Note: the PDK is modified. The flow below ran on IHP SG13G2 with a modified .lib file, in which the cells' delays, pin capacitances and power were randomly rescaled. The results are therefore not those of the original IHP SG13G2. The other PDK files (.lef, .gds, wire RC) are unchanged.

==> src/rtl/cpu_pkg.sv <==
// Shared definitions for the accumulator CPU controller: opcodes, FSM states, strobe bundle.
package cpu_pkg;

  localparam int AW = 13;

  localparam logic [2:0] HLT  = 3'd0;
  localparam logic [2:0] SKZ  = 3'd1;
  localparam logic [2:0] ADD  = 3'd2;
  localparam logic [2:0] ANDD = 3'd3;
  localparam logic [2:0] XORR = 3'd4;
  localparam logic [2:0] LDA  = 3'd5;
  localparam logic [2:0] STO  = 3'd6;
  localparam logic [2:0] JMP  = 3'd7;

  typedef enum logic [2:0] {IDLE, F1, F2, DEC, EX1, EX2, EX3, HALT} state_t;

  typedef struct packed {
    logic alu_ena;
    logic load_acc;
    logic inc_pc;
    logic load_pc;
    logic rd;
    logic wr;
    logic datactl_ena;
    logic halt;
  } strobe_t;

  // Ops that read a memory operand into the ALU.
  function automatic logic is_operand_op(input logic [2:0] op);
    return (op == ADD) || (op == ANDD) || (op == XORR) || (op == LDA);
  endfunction

endpackage

==> src/rtl/cpu_ctrl_decode.sv <==
// Combinational strobe decode from {state, opcode, latched zero}; zero latency, no backpressure.
module cpu_ctrl_decode
  import cpu_pkg::*;
(
  input  state_t     state_i,
  input  logic [2:0] opcode_i,
  input  logic       zero_q_i,
  output strobe_t    strb_o
);

  logic operand;
  assign operand = is_operand_op(opcode_i);

  always_comb begin
    strb_o = '0;
    case (state_i)
      F1, F2: begin
        strb_o.rd     = 1'b1;
        strb_o.inc_pc = 1'b1;
      end
      EX1: begin
        if (operand)              strb_o.rd          = 1'b1;
        else if (opcode_i == STO) strb_o.datactl_ena = 1'b1;
        else if (opcode_i == JMP) strb_o.load_pc     = 1'b1;
        else if (opcode_i == SKZ) strb_o.inc_pc      = zero_q_i;
      end
      EX2: begin
        if (operand) begin
          strb_o.rd      = 1'b1;
          strb_o.alu_ena = 1'b1;
        end else if (opcode_i == STO) begin
          strb_o.datactl_ena = 1'b1;
          strb_o.wr          = 1'b1;
        end else if (opcode_i == SKZ) begin
          // Second increment of the skip: together they step over one two-byte instruction.
          strb_o.inc_pc = zero_q_i;
        end
      end
      EX3: begin
        if (operand)              strb_o.load_acc    = 1'b1;
        else if (opcode_i == STO) strb_o.datactl_ena = 1'b1;
      end
      HALT:    strb_o.halt = 1'b1;
      default: ;
    endcase
  end

endmodule

==> src/rtl/cpu_ctrl.sv <==
// Six-cycle fetch/execute sequencer (HLT: three, then halted); waits in IDLE while ena is low.
// CPU_CTRL_STEP_EN adds a 'step' input so each instruction start also needs a step pulse.
module cpu_ctrl
  import cpu_pkg::*;
(
  input  logic          clk,
  input  logic          rst_n,
  input  logic          ena,
  input  logic [7:0]    data,
  input  logic          zero,
`ifdef CPU_CTRL_STEP_EN
  input  logic          step,
`endif
  output logic [2:0]    opcode,
  output logic [AW-1:0] ir_addr,
  output logic          alu_ena,
  output logic          load_acc,
  output logic          inc_pc,
  output logic          load_pc,
  output logic          rd,
  output logic          wr,
  output logic          datactl_ena,
  output logic          halt
);

  state_t     state_q;
  logic [7:0] ir_hi_q;
  logic [7:0] ir_lo_q;
  logic       zero_q;
  logic       go;
  strobe_t    strb;

`ifdef CPU_CTRL_STEP_EN
  assign go = ena & step;
`else
  assign go = ena;
`endif

  always_ff @(posedge clk or negedge rst_n) begin
    if (!rst_n) begin
      state_q <= IDLE;
      ir_hi_q <= 8'h00;
      ir_lo_q <= 8'h00;
      zero_q  <= 1'b0;
    end else begin
      case (state_q)
        IDLE: if (go) state_q <= F1;
        F1: begin
          ir_hi_q <= data;
          state_q <= F2;
        end
        F2: begin
          ir_lo_q <= data;
          state_q <= DEC;
        end
        DEC: begin
          zero_q  <= zero;
          state_q <= (ir_hi_q[7:5] == HLT) ? HALT : EX1;
        end
        EX1:     state_q <= EX2;
        EX2:     state_q <= EX3;
        EX3:     state_q <= go ? F1 : IDLE;
        HALT:    state_q <= HALT;
        default: state_q <= IDLE;
      endcase
    end
  end

  assign opcode  = ir_hi_q[7:5];
  assign ir_addr = {ir_hi_q[4:0], ir_lo_q};

  cpu_ctrl_decode u_decode (
    .state_i  (state_q),
    .opcode_i (opcode),
    .zero_q_i (zero_q),
    .strb_o   (strb)
  );

  assign alu_ena     = strb.alu_ena;
  assign load_acc    = strb.load_acc;
  assign inc_pc      = strb.inc_pc;
  assign load_pc     = strb.load_pc;
  assign rd          = strb.rd;
  assign wr          = strb.wr;
  assign datactl_ena = strb.datactl_ena;
  assign halt        = strb.halt;

endmodule

==> config.mk <==
export PLATFORM = ihp-sg13g2
export DESIGN_NAME = cpu_ctrl
export DESIGN_NICKNAME = d
export VERILOG_FILES = /design/src/rtl/cpu_pkg.sv /design/src/rtl/cpu_ctrl_decode.sv /design/src/rtl/cpu_ctrl.sv
export SDC_FILE = /design/constraint.sdc
export NUM_CORES = 1
export LEC_CHECK = 0
export BUFFER_PORTS_ARGS = -buffer_cell sg13g2_buf_2
export CAP_MARGIN = 20
export CORE_AREA = 25 25 88 91
export CTS_CLUSTER_DIAMETER = 40
export DETAILED_ROUTE_END_ITERATION = 7
export DIE_AREA = 0 0 113 116
export HOLD_SLACK_MARGIN = 0.02
export LIB_FILES = /design/modified/sg13g2_stdcell_typ_1p20V_25C.lib
export PLACE_DENSITY = 0.8
export SLEW_MARGIN = 20
export SYNTH_ARGS = -nofsm -noshare
export SYNTH_HDL_FRONTEND = slang
export SYNTH_SLANG_ARGS = --single-unit
==> constraint.sdc <==
create_clock -name clk -period 1.43 [get_ports clk]
set_input_delay 0.143 -clock clk [delete_from_list [all_inputs] [get_ports clk]]
set_output_delay 0.143 -clock clk [all_outputs]
set_load 0.02 [all_outputs]
==> ihp-sg13g2_excerpts/config.mk <==
# Excerpt of ihp-sg13g2/config.mk
# A value set with ?= is a default, which the design's own settings replace.
export DONT_USE_CELLS += \
sg13g2_lgcp_1 \
sg13g2_sighold \
sg13g2_slgcp_1 \
sg13g2_dfrbp_2
export MIN_ROUTING_LAYER    ?= Metal2
export MAX_ROUTING_LAYER    ?= Metal5
==> ihp-sg13g2_excerpts/tech.lef <==
# Excerpt of ihp-sg13g2/lef/sg13g2_tech.lef
LAYER Metal1
  TYPE ROUTING ;
  DIRECTION HORIZONTAL ;
  PITCH 0.42 ;
  WIDTH 0.16 ;
END Metal1
LAYER Metal2
  TYPE ROUTING ;
  DIRECTION VERTICAL ;
  PITCH 0.48 ;
  WIDTH 0.20 ;
END Metal2
LAYER Metal3
  TYPE ROUTING ;
  DIRECTION HORIZONTAL ;
  PITCH 0.42 ;
  WIDTH 0.20 ;
END Metal3
LAYER Metal4
  TYPE ROUTING ;
  DIRECTION VERTICAL ;
  PITCH 0.48 ;
  WIDTH 0.20 ;
END Metal4
LAYER Metal5
  TYPE ROUTING ;
  DIRECTION HORIZONTAL ;
  PITCH 0.42 ;
  WIDTH 0.20 ;
END Metal5
# Excerpt of ihp-sg13g2/lef/sg13g2_stdcell.lef
SITE CoreSite
  CLASS CORE ;
  SIZE 0.48 BY 3.78 ;
END CoreSite
==> ihp-sg13g2_excerpts/setRC.tcl <==
# Excerpt of ihp-sg13g2/setRC.tcl
# Resistance in kohm and capacitance in pF, per um of wire. Final timing uses extracted values instead.
set_layer_rc -layer Metal2 -resistance 2.53519E-03 -capacitance 1.69121E-04
set_layer_rc -layer Metal3 -resistance 1.54329E-03 -capacitance 1.82832E-04
set_layer_rc -layer Metal4 -resistance 6.31424E-04 -capacitance 1.66454E-04
set_layer_rc -layer Metal5 -resistance 6.84051E-04 -capacitance 8.57431E-05
set_wire_rc -signal -resistance 2.07259E-03 -capacitance 1.73072E-04
set_wire_rc -clock -resistance 2.48603E-03 -capacitance 1.44812E-04
==> ihp-sg13g2_excerpts/modified/cells.lib <==
/* modified .lib (not the original values) */
/* Excerpt of the modified library that the flow read. It holds, for a selection of cell families,
   the type with the most total area after synthesis. Some cells of the worst setup path after
   synthesis are included. Delay tables are given for some arcs of that path, cut to the rows and
   columns near its slews and loads. Of an arc's conditions, only those that set its delay on the
   path are kept. Further tables are examples, with their first few index points only. Everything
   else is left out. */
/* /design/modified/sg13g2_stdcell_typ_1p20V_25C.lib (modified) */
library (sg13g2_stdcell_typ_1p20V_25C) {
  delay_model : table_lookup;
  capacitive_load_unit (1,pf);
  leakage_power_unit : "1pW";
  time_unit : "1ns";
  voltage_unit : "1V";
  input_threshold_pct_fall : 50;
  input_threshold_pct_rise : 50;
  nom_voltage : 1.2;
  output_threshold_pct_fall : 50;
  output_threshold_pct_rise : 50;
  slew_lower_threshold_pct_fall : 20;
  slew_lower_threshold_pct_rise : 20;
  slew_upper_threshold_pct_fall : 80;
  slew_upper_threshold_pct_rise : 80;
  power_lut_template (POWER_7x7ds1) {
    variable_1 : input_transition_time;
    variable_2 : total_output_net_capacitance;
  }
  lu_table_template (TIMING_DELAY_7x7ds1) {
    variable_1 : input_net_transition;
    variable_2 : total_output_net_capacitance;
  }
  power_lut_template (passive_POWER_7x1ds1) {
    variable_1 : input_transition_time;
  }
  cell (sg13g2_a21oi_1) {
    area : 9.072;
    cell_leakage_power : 103.029;
    pin (Y) {
      direction : "output";
      function : "!((A1*A2)+B1)";
      timing () {
        related_pin : "A1";
        timing_sense : negative_unate;
        timing_type : combinational;
        cell_rise (TIMING_DELAY_7x7ds1) {
          index_1 ("0.0186, 0.0966, 0.174");
          index_2 ("0.001, 0.0234");
          values ( \
            "0.0548849, 0.209083", \
            "0.0849979, 0.24706", \
            "0.101482, 0.278989" \
          );
        }
      }
    }
    pin (A1) {
      direction : "input";
      capacitance : 0.00268239;
      rise_capacitance : 0.00265747;
      fall_capacitance : 0.00270731;
    }
    pin (A2) {
      direction : "input";
      capacitance : 0.00271405;
      rise_capacitance : 0.00275528;
      fall_capacitance : 0.00267281;
    }
    pin (B1) {
      direction : "input";
      capacitance : 0.00256168;
      rise_capacitance : 0.00262443;
      fall_capacitance : 0.00249893;
    }
  }
  cell (sg13g2_and2_1) {
    area : 9.072;
    pin (X) {
      direction : "output";
      function : "(A*B)";
      timing () {
        related_pin : "B";
        timing_sense : positive_unate;
        timing_type : combinational;
        cell_rise (TIMING_DELAY_7x7ds1) {
          index_1 ("0.0186, 0.0966");
          index_2 ("0.001, 0.0234, 0.039");
          values ( \
            "0.118344, 0.233311, 0.306106", \
            "0.169976, 0.286261, 0.35915" \
          );
        }
      }
    }
    pin (A) {
      direction : "input";
      capacitance : 0.00264426;
      rise_capacitance : 0.00264614;
      fall_capacitance : 0.00264237;
    }
    pin (B) {
      direction : "input";
      capacitance : 0.00263756;
      rise_capacitance : 0.00269308;
      fall_capacitance : 0.00258205;
    }
  }
  cell (sg13g2_and4_1) {
    area : 14.5152;
    cell_leakage_power : 130.642;
    pin (X) {
      direction : "output";
      function : "(A*B*C*D)";
    }
    pin (A) {
      direction : "input";
      capacitance : 0.00246456;
      rise_capacitance : 0.00245066;
      fall_capacitance : 0.00247847;
    }
    pin (B) {
      direction : "input";
      capacitance : 0.00259562;
      rise_capacitance : 0.00263147;
      fall_capacitance : 0.00255976;
    }
    pin (C) {
      direction : "input";
      capacitance : 0.00259084;
      rise_capacitance : 0.00263637;
      fall_capacitance : 0.00254531;
    }
    pin (D) {
      direction : "input";
      capacitance : 0.00259912;
      rise_capacitance : 0.00265446;
      fall_capacitance : 0.00254376;
    }
  }
  cell (sg13g2_buf_8) {
    area : 23.5872;
    cell_leakage_power : 741.178;
    pin (X) {
      direction : "output";
      function : "A";
      timing () {
        related_pin : "A";
        timing_sense : positive_unate;
        timing_type : combinational;
        cell_rise (TIMING_DELAY_7x7ds1) {
          index_1 ("0.0186, 0.0966");
          index_2 ("0.001, 0.1872, 0.312");
          values ( \
            "0.103919, 0.239402, 0.320995", \
            "0.174242, 0.311913, 0.393228" \
          );
        }
      }
      internal_power () {
        related_pin : "A";
        rise_power (POWER_7x7ds1) {
          index_1 ("0.0186, 0.0966, 0.174");
          index_2 ("0.001, 0.1872");
          values ( \
            "0.0380132, 0.0423607", \
            "0.0372644, 0.0402727", \
            "0.0377323, 0.0396431" \
          );
        }
      }
    }
    pin (A) {
      direction : "input";
      capacitance : 0.0077092;
      rise_capacitance : 0.00783797;
      fall_capacitance : 0.00758045;
    }
  }
  cell (sg13g2_dfrbpq_1) {
    area : 48.9888;
    cell_leakage_power : 459.464;
    pin (Q) {
      direction : "output";
      function : "IQ";
      timing () {
        related_pin : "CLK";
        timing_sense : non_unate;
        timing_type : rising_edge;
        cell_rise (TIMING_DELAY_7x7ds1) {
          index_1 ("0.0186, 0.0966");
          index_2 ("0.001, 0.0234, 0.039");
          values ( \
            "0.196953, 0.279161, 0.333739", \
            "0.244293, 0.327225, 0.381949" \
          );
        }
      }
    }
    pin (CLK) {
      direction : "input";
      capacitance : 0.00357289;
      rise_capacitance : 0.00383046;
      fall_capacitance : 0.00327238;
      internal_power () {
        rise_power (passive_POWER_7x1ds1) {
          index_1 ("0.0186, 0.0966");
          values ( \
            "0.0165702, 0.0159907" \
          );
        }
      }
    }
    pin (D) {
      direction : "input";
      capacitance : 0.00183131;
      rise_capacitance : 0.00181829;
      fall_capacitance : 0.00184434;
    }
    pin (RESET_B) {
      direction : "input";
      capacitance : 0.00656179;
      rise_capacitance : 0.0065746;
      fall_capacitance : 0.00655111;
    }
    ff (IQ,IQN) {
      clear : "RESET_B'";
      clocked_on : "CLK";
      next_state : "D";
    }
  }
  cell (sg13g2_inv_1) {
    area : 5.4432;
    cell_leakage_power : 53.5527;
    pin (Y) {
      direction : "output";
      function : "!(A)";
      timing () {
        related_pin : "A";
        timing_sense : negative_unate;
        timing_type : combinational;
        cell_rise (TIMING_DELAY_7x7ds1) {
          index_1 ("0.0186, 0.0966, 0.174");
          index_2 ("0.001, 0.0234");
          values ( \
            "0.0213873, 0.0882928", \
            "0.0414267, 0.132474", \
            "0.0514377, 0.167471" \
          );
        }
      }
    }
    pin (A) {
      direction : "input";
      capacitance : 0.00335492;
      rise_capacitance : 0.00341546;
      fall_capacitance : 0.00329438;
    }
  }
  cell (sg13g2_mux2_1) {
    area : 18.144;
    cell_leakage_power : 209.388;
    pin (X) {
      direction : "output";
      function : "(!S*A0)+(S*A1)";
      timing () {
        related_pin : "S";
        timing_sense : negative_unate;
        timing_type : combinational;
        when : "(A0 * !A1)";
        cell_fall (TIMING_DELAY_7x7ds1) {
          index_1 ("0.0186, 0.0966");
          index_2 ("0.001, 0.0234, 0.039");
          values ( \
            "0.241176, 0.35615, 0.419011", \
            "0.299266, 0.414115, 0.477188" \
          );
        }
      }
      internal_power () {
        related_pin : "S";
        rise_power (POWER_7x7ds1) {
          index_1 ("0.0186, 0.0966");
          index_2 ("0.001, 0.0234");
          values ( \
            "0.00934907, 0.00974109", \
            "0.00925499, 0.00962713" \
          );
        }
      }
    }
    pin (A0) {
      direction : "input";
      capacitance : 0.00311422;
      rise_capacitance : 0.00316177;
      fall_capacitance : 0.00306665;
    }
    pin (A1) {
      direction : "input";
      capacitance : 0.00323076;
      rise_capacitance : 0.00327813;
      fall_capacitance : 0.0031834;
    }
    pin (S) {
      direction : "input";
      capacitance : 0.00565635;
      rise_capacitance : 0.00570818;
      fall_capacitance : 0.00560451;
    }
  }
  cell (sg13g2_nand2_1) {
    area : 7.2576;
    cell_leakage_power : 68.2463;
    pin (Y) {
      direction : "output";
      function : "!(A*B)";
      timing () {
        related_pin : "A";
        timing_sense : negative_unate;
        timing_type : combinational;
        cell_rise (TIMING_DELAY_7x7ds1) {
          index_1 ("0.0186, 0.0966");
          index_2 ("0.001, 0.0234");
          values ( \
            "0.027716, 0.10597", \
            "0.0533208, 0.158006" \
          );
        }
      }
    }
    pin (A) {
      direction : "input";
      capacitance : 0.00308795;
      rise_capacitance : 0.00313257;
      fall_capacitance : 0.00304332;
    }
    pin (B) {
      direction : "input";
      capacitance : 0.00318659;
      rise_capacitance : 0.00331275;
      fall_capacitance : 0.00306041;
    }
  }
  cell (sg13g2_nor2_1) {
    area : 7.2576;
    cell_leakage_power : 98.679;
    pin (Y) {
      direction : "output";
      function : "!(A+B)";
    }
    pin (A) {
      direction : "input";
      capacitance : 0.00334475;
      rise_capacitance : 0.0033134;
      fall_capacitance : 0.0033761;
    }
    pin (B) {
      direction : "input";
      capacitance : 0.00321097;
      rise_capacitance : 0.00329205;
      fall_capacitance : 0.00312987;
    }
  }
  cell (sg13g2_nor2b_2) {
    area : 12.7008;
    pin (Y) {
      direction : "output";
      function : "!(A+!B_N)";
      timing () {
        related_pin : "B_N";
        timing_sense : positive_unate;
        timing_type : combinational;
        cell_rise (TIMING_DELAY_7x7ds1) {
          index_1 ("0.0186, 0.0966, 0.174");
          index_2 ("0.001, 0.0468");
          values ( \
            "0.117836, 0.320973", \
            "0.174876, 0.37819", \
            "0.212745, 0.417249" \
          );
        }
      }
    }
    pin (A) {
      direction : "input";
      capacitance : 0.00623882;
      rise_capacitance : 0.00641078;
      fall_capacitance : 0.00606686;
    }
    pin (B_N) {
      direction : "input";
      capacitance : 0.00294852;
      rise_capacitance : 0.00299752;
      fall_capacitance : 0.00289951;
    }
  }
  cell (sg13g2_o21ai_1) {
    area : 9.072;
    cell_leakage_power : 187.427;
    pin (Y) {
      direction : "output";
      function : "!((A1+A2)*B1)";
      timing () {
        related_pin : "A1";
        timing_sense : negative_unate;
        timing_type : combinational;
        cell_rise (TIMING_DELAY_7x7ds1) {
          index_1 ("0.0186, 0.0966");
          index_2 ("0.001, 0.0234, 0.039");
          values ( \
            "0.0715204, 0.239281, 0.354153", \
            "0.102023, 0.273954, 0.389129" \
          );
        }
      }
    }
    pin (A1) {
      direction : "input";
      capacitance : 0.00323669;
      rise_capacitance : 0.00332561;
      fall_capacitance : 0.00314776;
    }
    pin (A2) {
      direction : "input";
      capacitance : 0.00320698;
      rise_capacitance : 0.00338644;
      fall_capacitance : 0.00302751;
    }
    pin (B1) {
      direction : "input";
      capacitance : 0.00308124;
      rise_capacitance : 0.00316764;
      fall_capacitance : 0.00299485;
    }
  }
  cell (sg13g2_or3_2) {
    area : 14.5152;
    cell_leakage_power : 136.308;
    pin (X) {
      direction : "output";
      function : "(A+B+C)";
      timing () {
        related_pin : "A";
        timing_sense : positive_unate;
        timing_type : combinational;
        cell_rise (TIMING_DELAY_7x7ds1) {
          index_1 ("0.0186, 0.0966, 0.174");
          index_2 ("0.001, 0.0468");
          values ( \
            "0.10649, 0.21182", \
            "0.16909, 0.275431", \
            "0.213941, 0.323181" \
          );
        }
      }
    }
    pin (A) {
      direction : "input";
      capacitance : 0.00338725;
      rise_capacitance : 0.00339811;
      fall_capacitance : 0.00337638;
    }
    pin (B) {
      direction : "input";
      capacitance : 0.00330322;
      rise_capacitance : 0.00334879;
      fall_capacitance : 0.00325764;
    }
    pin (C) {
      direction : "input";
      capacitance : 0.00313969;
      rise_capacitance : 0.00326845;
      fall_capacitance : 0.00301093;
    }
  }
  cell (sg13g2_xor2_1) {
    area : 14.5152;
    cell_leakage_power : 290.163;
    pin (X) {
      direction : "output";
      function : "(A^B)";
      timing () {
        related_pin : "A";
        timing_sense : non_unate;
        timing_type : combinational;
        cell_rise (TIMING_DELAY_7x7ds1) {
          index_1 ("0.0186, 0.0966, 0.174");
          index_2 ("0.001, 0.0234, 0.039");
          values ( \
            "0.0781058, 0.253587, 0.373774", \
            "0.116162, 0.29761, 0.418188", \
            "0.139451, 0.334668, 0.456255" \
          );
        }
      }
    }
    pin (A) {
      direction : "input";
      capacitance : 0.00505584;
      rise_capacitance : 0.00511601;
      fall_capacitance : 0.00499565;
    }
    pin (B) {
      direction : "input";
      capacitance : 0.00451934;
      rise_capacitance : 0.00459076;
      fall_capacitance : 0.00444792;
    }
  }
}
Results with the modified .lib:
After elaboration in Yosys (flattened, before gate mapping)
Index checks and enable logic that the tools add are counted.

Equal/unequal tests: 15. Muxes and demuxes: 24. Reductions and logical operators: 8.

Operators by type and width (count): 3-bit == test (second input constant) (8); 3-bit case mux with 8 select lines (1); 1-bit two-way mux (14); 3-bit by 2-bit == test with 1-bit output (second input constant) (4); 2-bit two-way mux (5); 3-bit by 1-bit == test with 1-bit output (second input constant) (2); 3-bit logical NOT (2); 2-bit OR reduction (3); 1-bit case mux with 2 select lines (2); 1-bit logical OR (3); 3-bit two-way mux (1); 1-bit case mux with 3 select lines (1); 2-bit inequality test (second input constant) (1).

Flip-flop bits (word level): 20. Bits of input ports: 12. Logic and storage cells: 51.

Logic depth before layout (Yosys ltp)
Depth after elaboration: 6. Depth in mapped cells: 5. Gate-level depth less buffers: 3.

Cells and area by module
From an unflattened synthesis, not the netlist that was laid out.

Cells, all modules: 74. Area total of the unflattened synthesis: 1703.7 µm².

Modules (own cells, without submodules): cpu_ctrl (instances 1, cells each 54, area an instance 1486.0 µm²); cpu_ctrl_decode (instances 1, cells each 20, area an instance 217.7 µm²).

Worst setup path before layout
Ideal clock, no wire load.

Path type: register to register. Start point: register state_q[1]. End point: register ir_lo_q[0]. Setup time: 166 ps. Data arrival time: 1155 ps. Path slack: 109 ps. Cell stages (with the launch flop): 5. Path buffers: 1. Period minus slack after synthesis: 1321 ps. Cells stage by stage: dfrbpq_1 > nor2b_2 > and2_1 > buf_8 > mux2_1.

Longest elaborated chain between the ends: 1.

Ends and longest elaborated chain: from (decl) (line cpu_ctrl.sv:26) `state_t state_q;`; from (signal assigned) (line cpu_ctrl.sv:58) `state_q <= (ir_hi_q[7:5] == HLT) ? HALT : EX1;`; from (signal assigned) (line cpu_ctrl.sv:62) `EX3: state_q <= go ? F1 : IDLE;`; 3-bit by 2-bit == test with 1-bit output (line cpu_ctrl.sv:46) `case (state_q)`; to (signal assigned) (line cpu_ctrl.sv:53) `ir_lo_q <= data;`; to (decl) (line cpu_ctrl.sv:28) `logic [7:0] ir_lo_q;`.

No other way between the ends. A chain may end at the register's enable or synchronous reset.

Worst setup path in the final report
Start point: register state_q[2]. End point: output port inc_pc.

Longest elaborated chain between the ends: 3.

Ends and longest elaborated chain: 3-bit by 1-bit == test with 1-bit output / 3-bit by 2-bit == test with 1-bit output (equally long branches) (line cpu_ctrl_decode.sv:16) `case (state_i)`; 2-bit OR reduction (line cpu_ctrl_decode.sv:16); 1-bit case mux with 3 select lines (*) (line cpu_ctrl_decode.sv:16); to (decl) (line cpu_ctrl.sv:18) `output logic inc_pc,`.

Every way passes the cells marked *; elsewhere a longest branch is shown, timed or not.

Cells and area after synthesis, for the excerpt's cell types
Cells by type: dfrbpq_1 (count 20, area 979.8 µm²); mux2_1 (count 17, area 308.4 µm²); buf_8 (count 3, area 70.8 µm²); a21oi_1 (count 4, area 36.3 µm²); nor2_1 (count 5, area 36.3 µm²); and4_1 (count 2, area 29.0 µm²); and2_1 (count 3, area 27.2 µm²); inv_1 (count 4, area 21.8 µm²); nand2_1 (count 2, area 14.5 µm²); or3_2 (count 1, area 14.5 µm²); xor2_1 (count 1, area 14.5 µm²); nor2b_2 (count 1, area 12.7 µm²); o21ai_1 (count 1, area 9.1 µm²); other types (8) (count 10, area 108.9 µm²); total (count 74, area 1683.8 µm²).

Worst setup path after synthesis, arc by arc
Ideal clock, no wire load.

Path type: register to register. Clock arrival at the launching flip-flop: 0.0000 ns.

Arcs: dfrbpq_1 (pins CLK->Q, edge in and out rise->rise, input transition 0.0000 ns, load 0.0205 pF, arc delay 0.2570 ns); nor2b_2 (pins B_N->Y, edge in and out rise->rise, input transition 0.1158 ns, load 0.0087 pF, arc delay 0.2184 ns); and2_1 (pins B->X, edge in and out rise->rise, input transition 0.0887 ns, load 0.0078 pF, arc delay 0.2002 ns); buf_8 (pins A->X, edge in and out rise->rise, input transition 0.0777 ns, load 0.0491 pF, arc delay 0.1926 ns); mux2_1 (pins S->X, edge in and out rise->fall, input transition 0.0742 ns, load 0.0018 pF, arc delay 0.2870 ns).

Data arrival time: 1.1552 ns. Data required time: 1.2642 ns. Path slack: 0.1090 ns.

Results with the modified .lib:
==> impl_metrics.csv <==
group,metric,value,unit
run_status,status,"finished with violations",
run_status,violations,"negative setup slack",
synth,synth_nets,86,
timing,fanout_violations,0,
timing,fin_crit,1.66,ns
timing,tightest_slew,0.267,ns
worst_setup_path,rr_endpoint,"ir_lo_q[6]",
flow_run,drv_cap,0,
layout,multi_input_area,628,um^2
global_routing,grt_use_total,0.0400,
floorplan,io_pins,36,
drt,antenna_left,0,
synth,ys_warn_count,1,
layout,fin_area,2280,um^2
drt,initialDrtViolationCount,40,
place,place_ws,0.00892,ns
worst_setup_path,r2r_slack,0.04,ns
pwr,power_leakage,119,nW
timing,clock_skew,0.0113,ns
pwr,vdd_drop_max,0.00969,V
floorplan,dieWidth,113,um
global_routing,grt.overflow.total,0,
layout,fill_cells,222,
clocking,cts_max_path_buffers,2,
place,io_buffers,35,
worst_setup_path,critPathMaxFanout,4,
worst_setup_path,path_class,"register to output pin",
layout,diodes,0,
floorplan,rows,17,
pwr,cellPowerDensity,1450,nW/um^2
drt,drc_errors,0,
place,place_inst,114,
clocking,cts.sinks,20,
drt,viasPerCell,5.54,
clocking,cts-buffers-inserted,5,
timing,relSlewSlack,0.893,
layout,final_common_cell,"buf_2",
clocking,ctsRootBufferMaster,"buf_2",
synth,synth_cell_types,21,
floorplan,start_util,0.420,
place,globalplace.congestion,0.541,
timing,fmax,0.602,GHz
worst_setup_path,crit_path_start_kind,"register",
synth,syn_area_per_cell,22.8,um^2
floorplan,dieArea,13100,um^2
hold_path,min_to,"zero_q",
timing,slew_viol_final,0,
place,dp_hpwl,2.75,mm
floorplan,core-area,4010,um^2
drt,dr_total_vias,720,
floorplan,taps,0,
layout,area_delta_synth_final,35.6,%
timing,setup_viol,8,
clocking,h-tree-depth,2,
synth,synth-seq-cells,20,
worst_setup_path,crit_arrival,1.52,ns
layout,fin_util,0.569,
synth,netlist_area,1680,um^2
global_routing,grt_pass1_wl,5.48,mm
timing,rsz0062_at_grt,"yes",
worst_setup_path,critPathRequiredTime,1.29,ns
global_routing,grt_pass1_vias,808,
drt,drtPass1Iterations,4,
drt,routedWlPerCell,27.7,um
global_routing,grt_max_degree,9,
layout,fin_nets,144,
synth,ys_seq_area_frac,0.582,
layout,regArea,989,um^2
global_routing,antenna_found_initial,0,
hold_path,whs_path_depth,2,
layout,layoutNonFillerInstCount,130,
synth,synthCells,74,
clocking,clkTransAtPathRegs,0.11,ns
timing,tns,-1.09,ns
floorplan,die_h,116,um
timing,hold_viol_final,0,
place,place_area,2020,um^2
worst_setup_path,end_kind,"output pin",
layout,final_layout_size_suffix_gt1_frac,0.477,
timing,setup_ws,-0.231,ns
drt,wirelength,3.61,mm
hold_path,min_path_type,"primary input to register",
clocking,clock_latency,0.41,ns
worst_setup_path,r2r_cells,4,
hold_path,worstHoldStart,"zero",
timing,timing.final.crit_share,1.16,
clocking,cts_tree,"done",
worst_setup_path,rr_startpoint,"state_q[1]",
layout,layout_common_cells,"buf_2, mux2_1, dfrbpq_1, buf_1, buf_8",
[cell families after synthesis]
family | count (synthesis) | share of synthesized area
xor gates and xnor gates | 1 | 0.00862
DFF | 20 | 0.582
muxes | 17 | 0.183
AOI/OAI and AO/OA | 7 | 0.0431
buffers and inverters | 7 | 0.0550
and+or+nand+nor | 22 | 0.128
[per-stage QoR]
stage               hold slack [ns]  power (mW)
floorplan                     0.265        2.61
global placement              0.456        2.94
detailed placement            0.459        2.96
CTS                          0.0565        3.27
global route                 0.0268        3.47
finish                       0.0675        3.30
[flip-flops by register name, summed over array words and instances (netlist names)]
register and count:
ir_lo_q 8, state_q 3, zero_q 1, ir_hi_q 8
[per-layer routing]
layer,routed length [um],share of wire,global-route usage
Metal4,50,0.014,0
Metal3,1760,0.49,0.0697
Metal2,1780,0.49,0.0921
Metal5,12,0.0033,0
[area by class of cell]
class / count / area share
sequential: 20 / 0.433
inverter: 4 / 0.0103
clock buffer: 5 / 0.0199
timing repair buffer: 54 / 0.262
multi-input combinational: 47 / 0.275
[synth_stat cells (all sizes together)]
cell type,count,area share
a21o,1,0.0075
a21oi,4,0.022
a221oi,1,0.0086
and2,3,0.016
and4,2,0.017
buf,3,0.042
dfrbpq,20,0.58
inv,4,0.013
mux2,17,0.18
nand2,2,0.0086
nand2b,1,0.0086
nand3,1,0.0054
nor2,6,0.028
nor2b,3,0.018
nor3,2,0.011
nor4,1,0.0065
o21ai,1,0.0054
or3,1,0.0086
xor2,1,0.0086
[worst max-delay path: stages, from the launching register on]
cell      delay, ns
dfrbpq_2       0.32
nor2b_2        0.21
and4_1         0.28
or3_2          0.16
buf_8          0.15
[worst max-delay path by stage]
stage,start,to,slack [ns]
floorplan,state_q[1],ir_lo_q[0],0.11
global placement,state_q[2],inc_pc,0.08
detailed placement,state_q[1],ir_lo_q[1],0.009
CTS,state_q[2],load_acc,-0.23
global route,state_q[2],inc_pc,-0.36
finish,state_q[2],inc_pc,-0.23
[report_power, final]
group          total (mW)  internal, mW  switching [mW]
logic                1.25         0.690           0.557
clock network       0.199        0.0709           0.128
registers            1.86          1.73           0.132
total                3.30          2.49           0.816
[timing repair]
action                                 4_1_cts  5_1_grt
setup endpoints to repair                   14       17
setup buffers                                7        1
endpoints found under the hold margin        0        3
gates cloned                                 0        0
pin swaps                                    3        2
resized for setup                           14        5
hold buffers                                 0        3
Note: power is estimated with default switching activity, not from simulation.
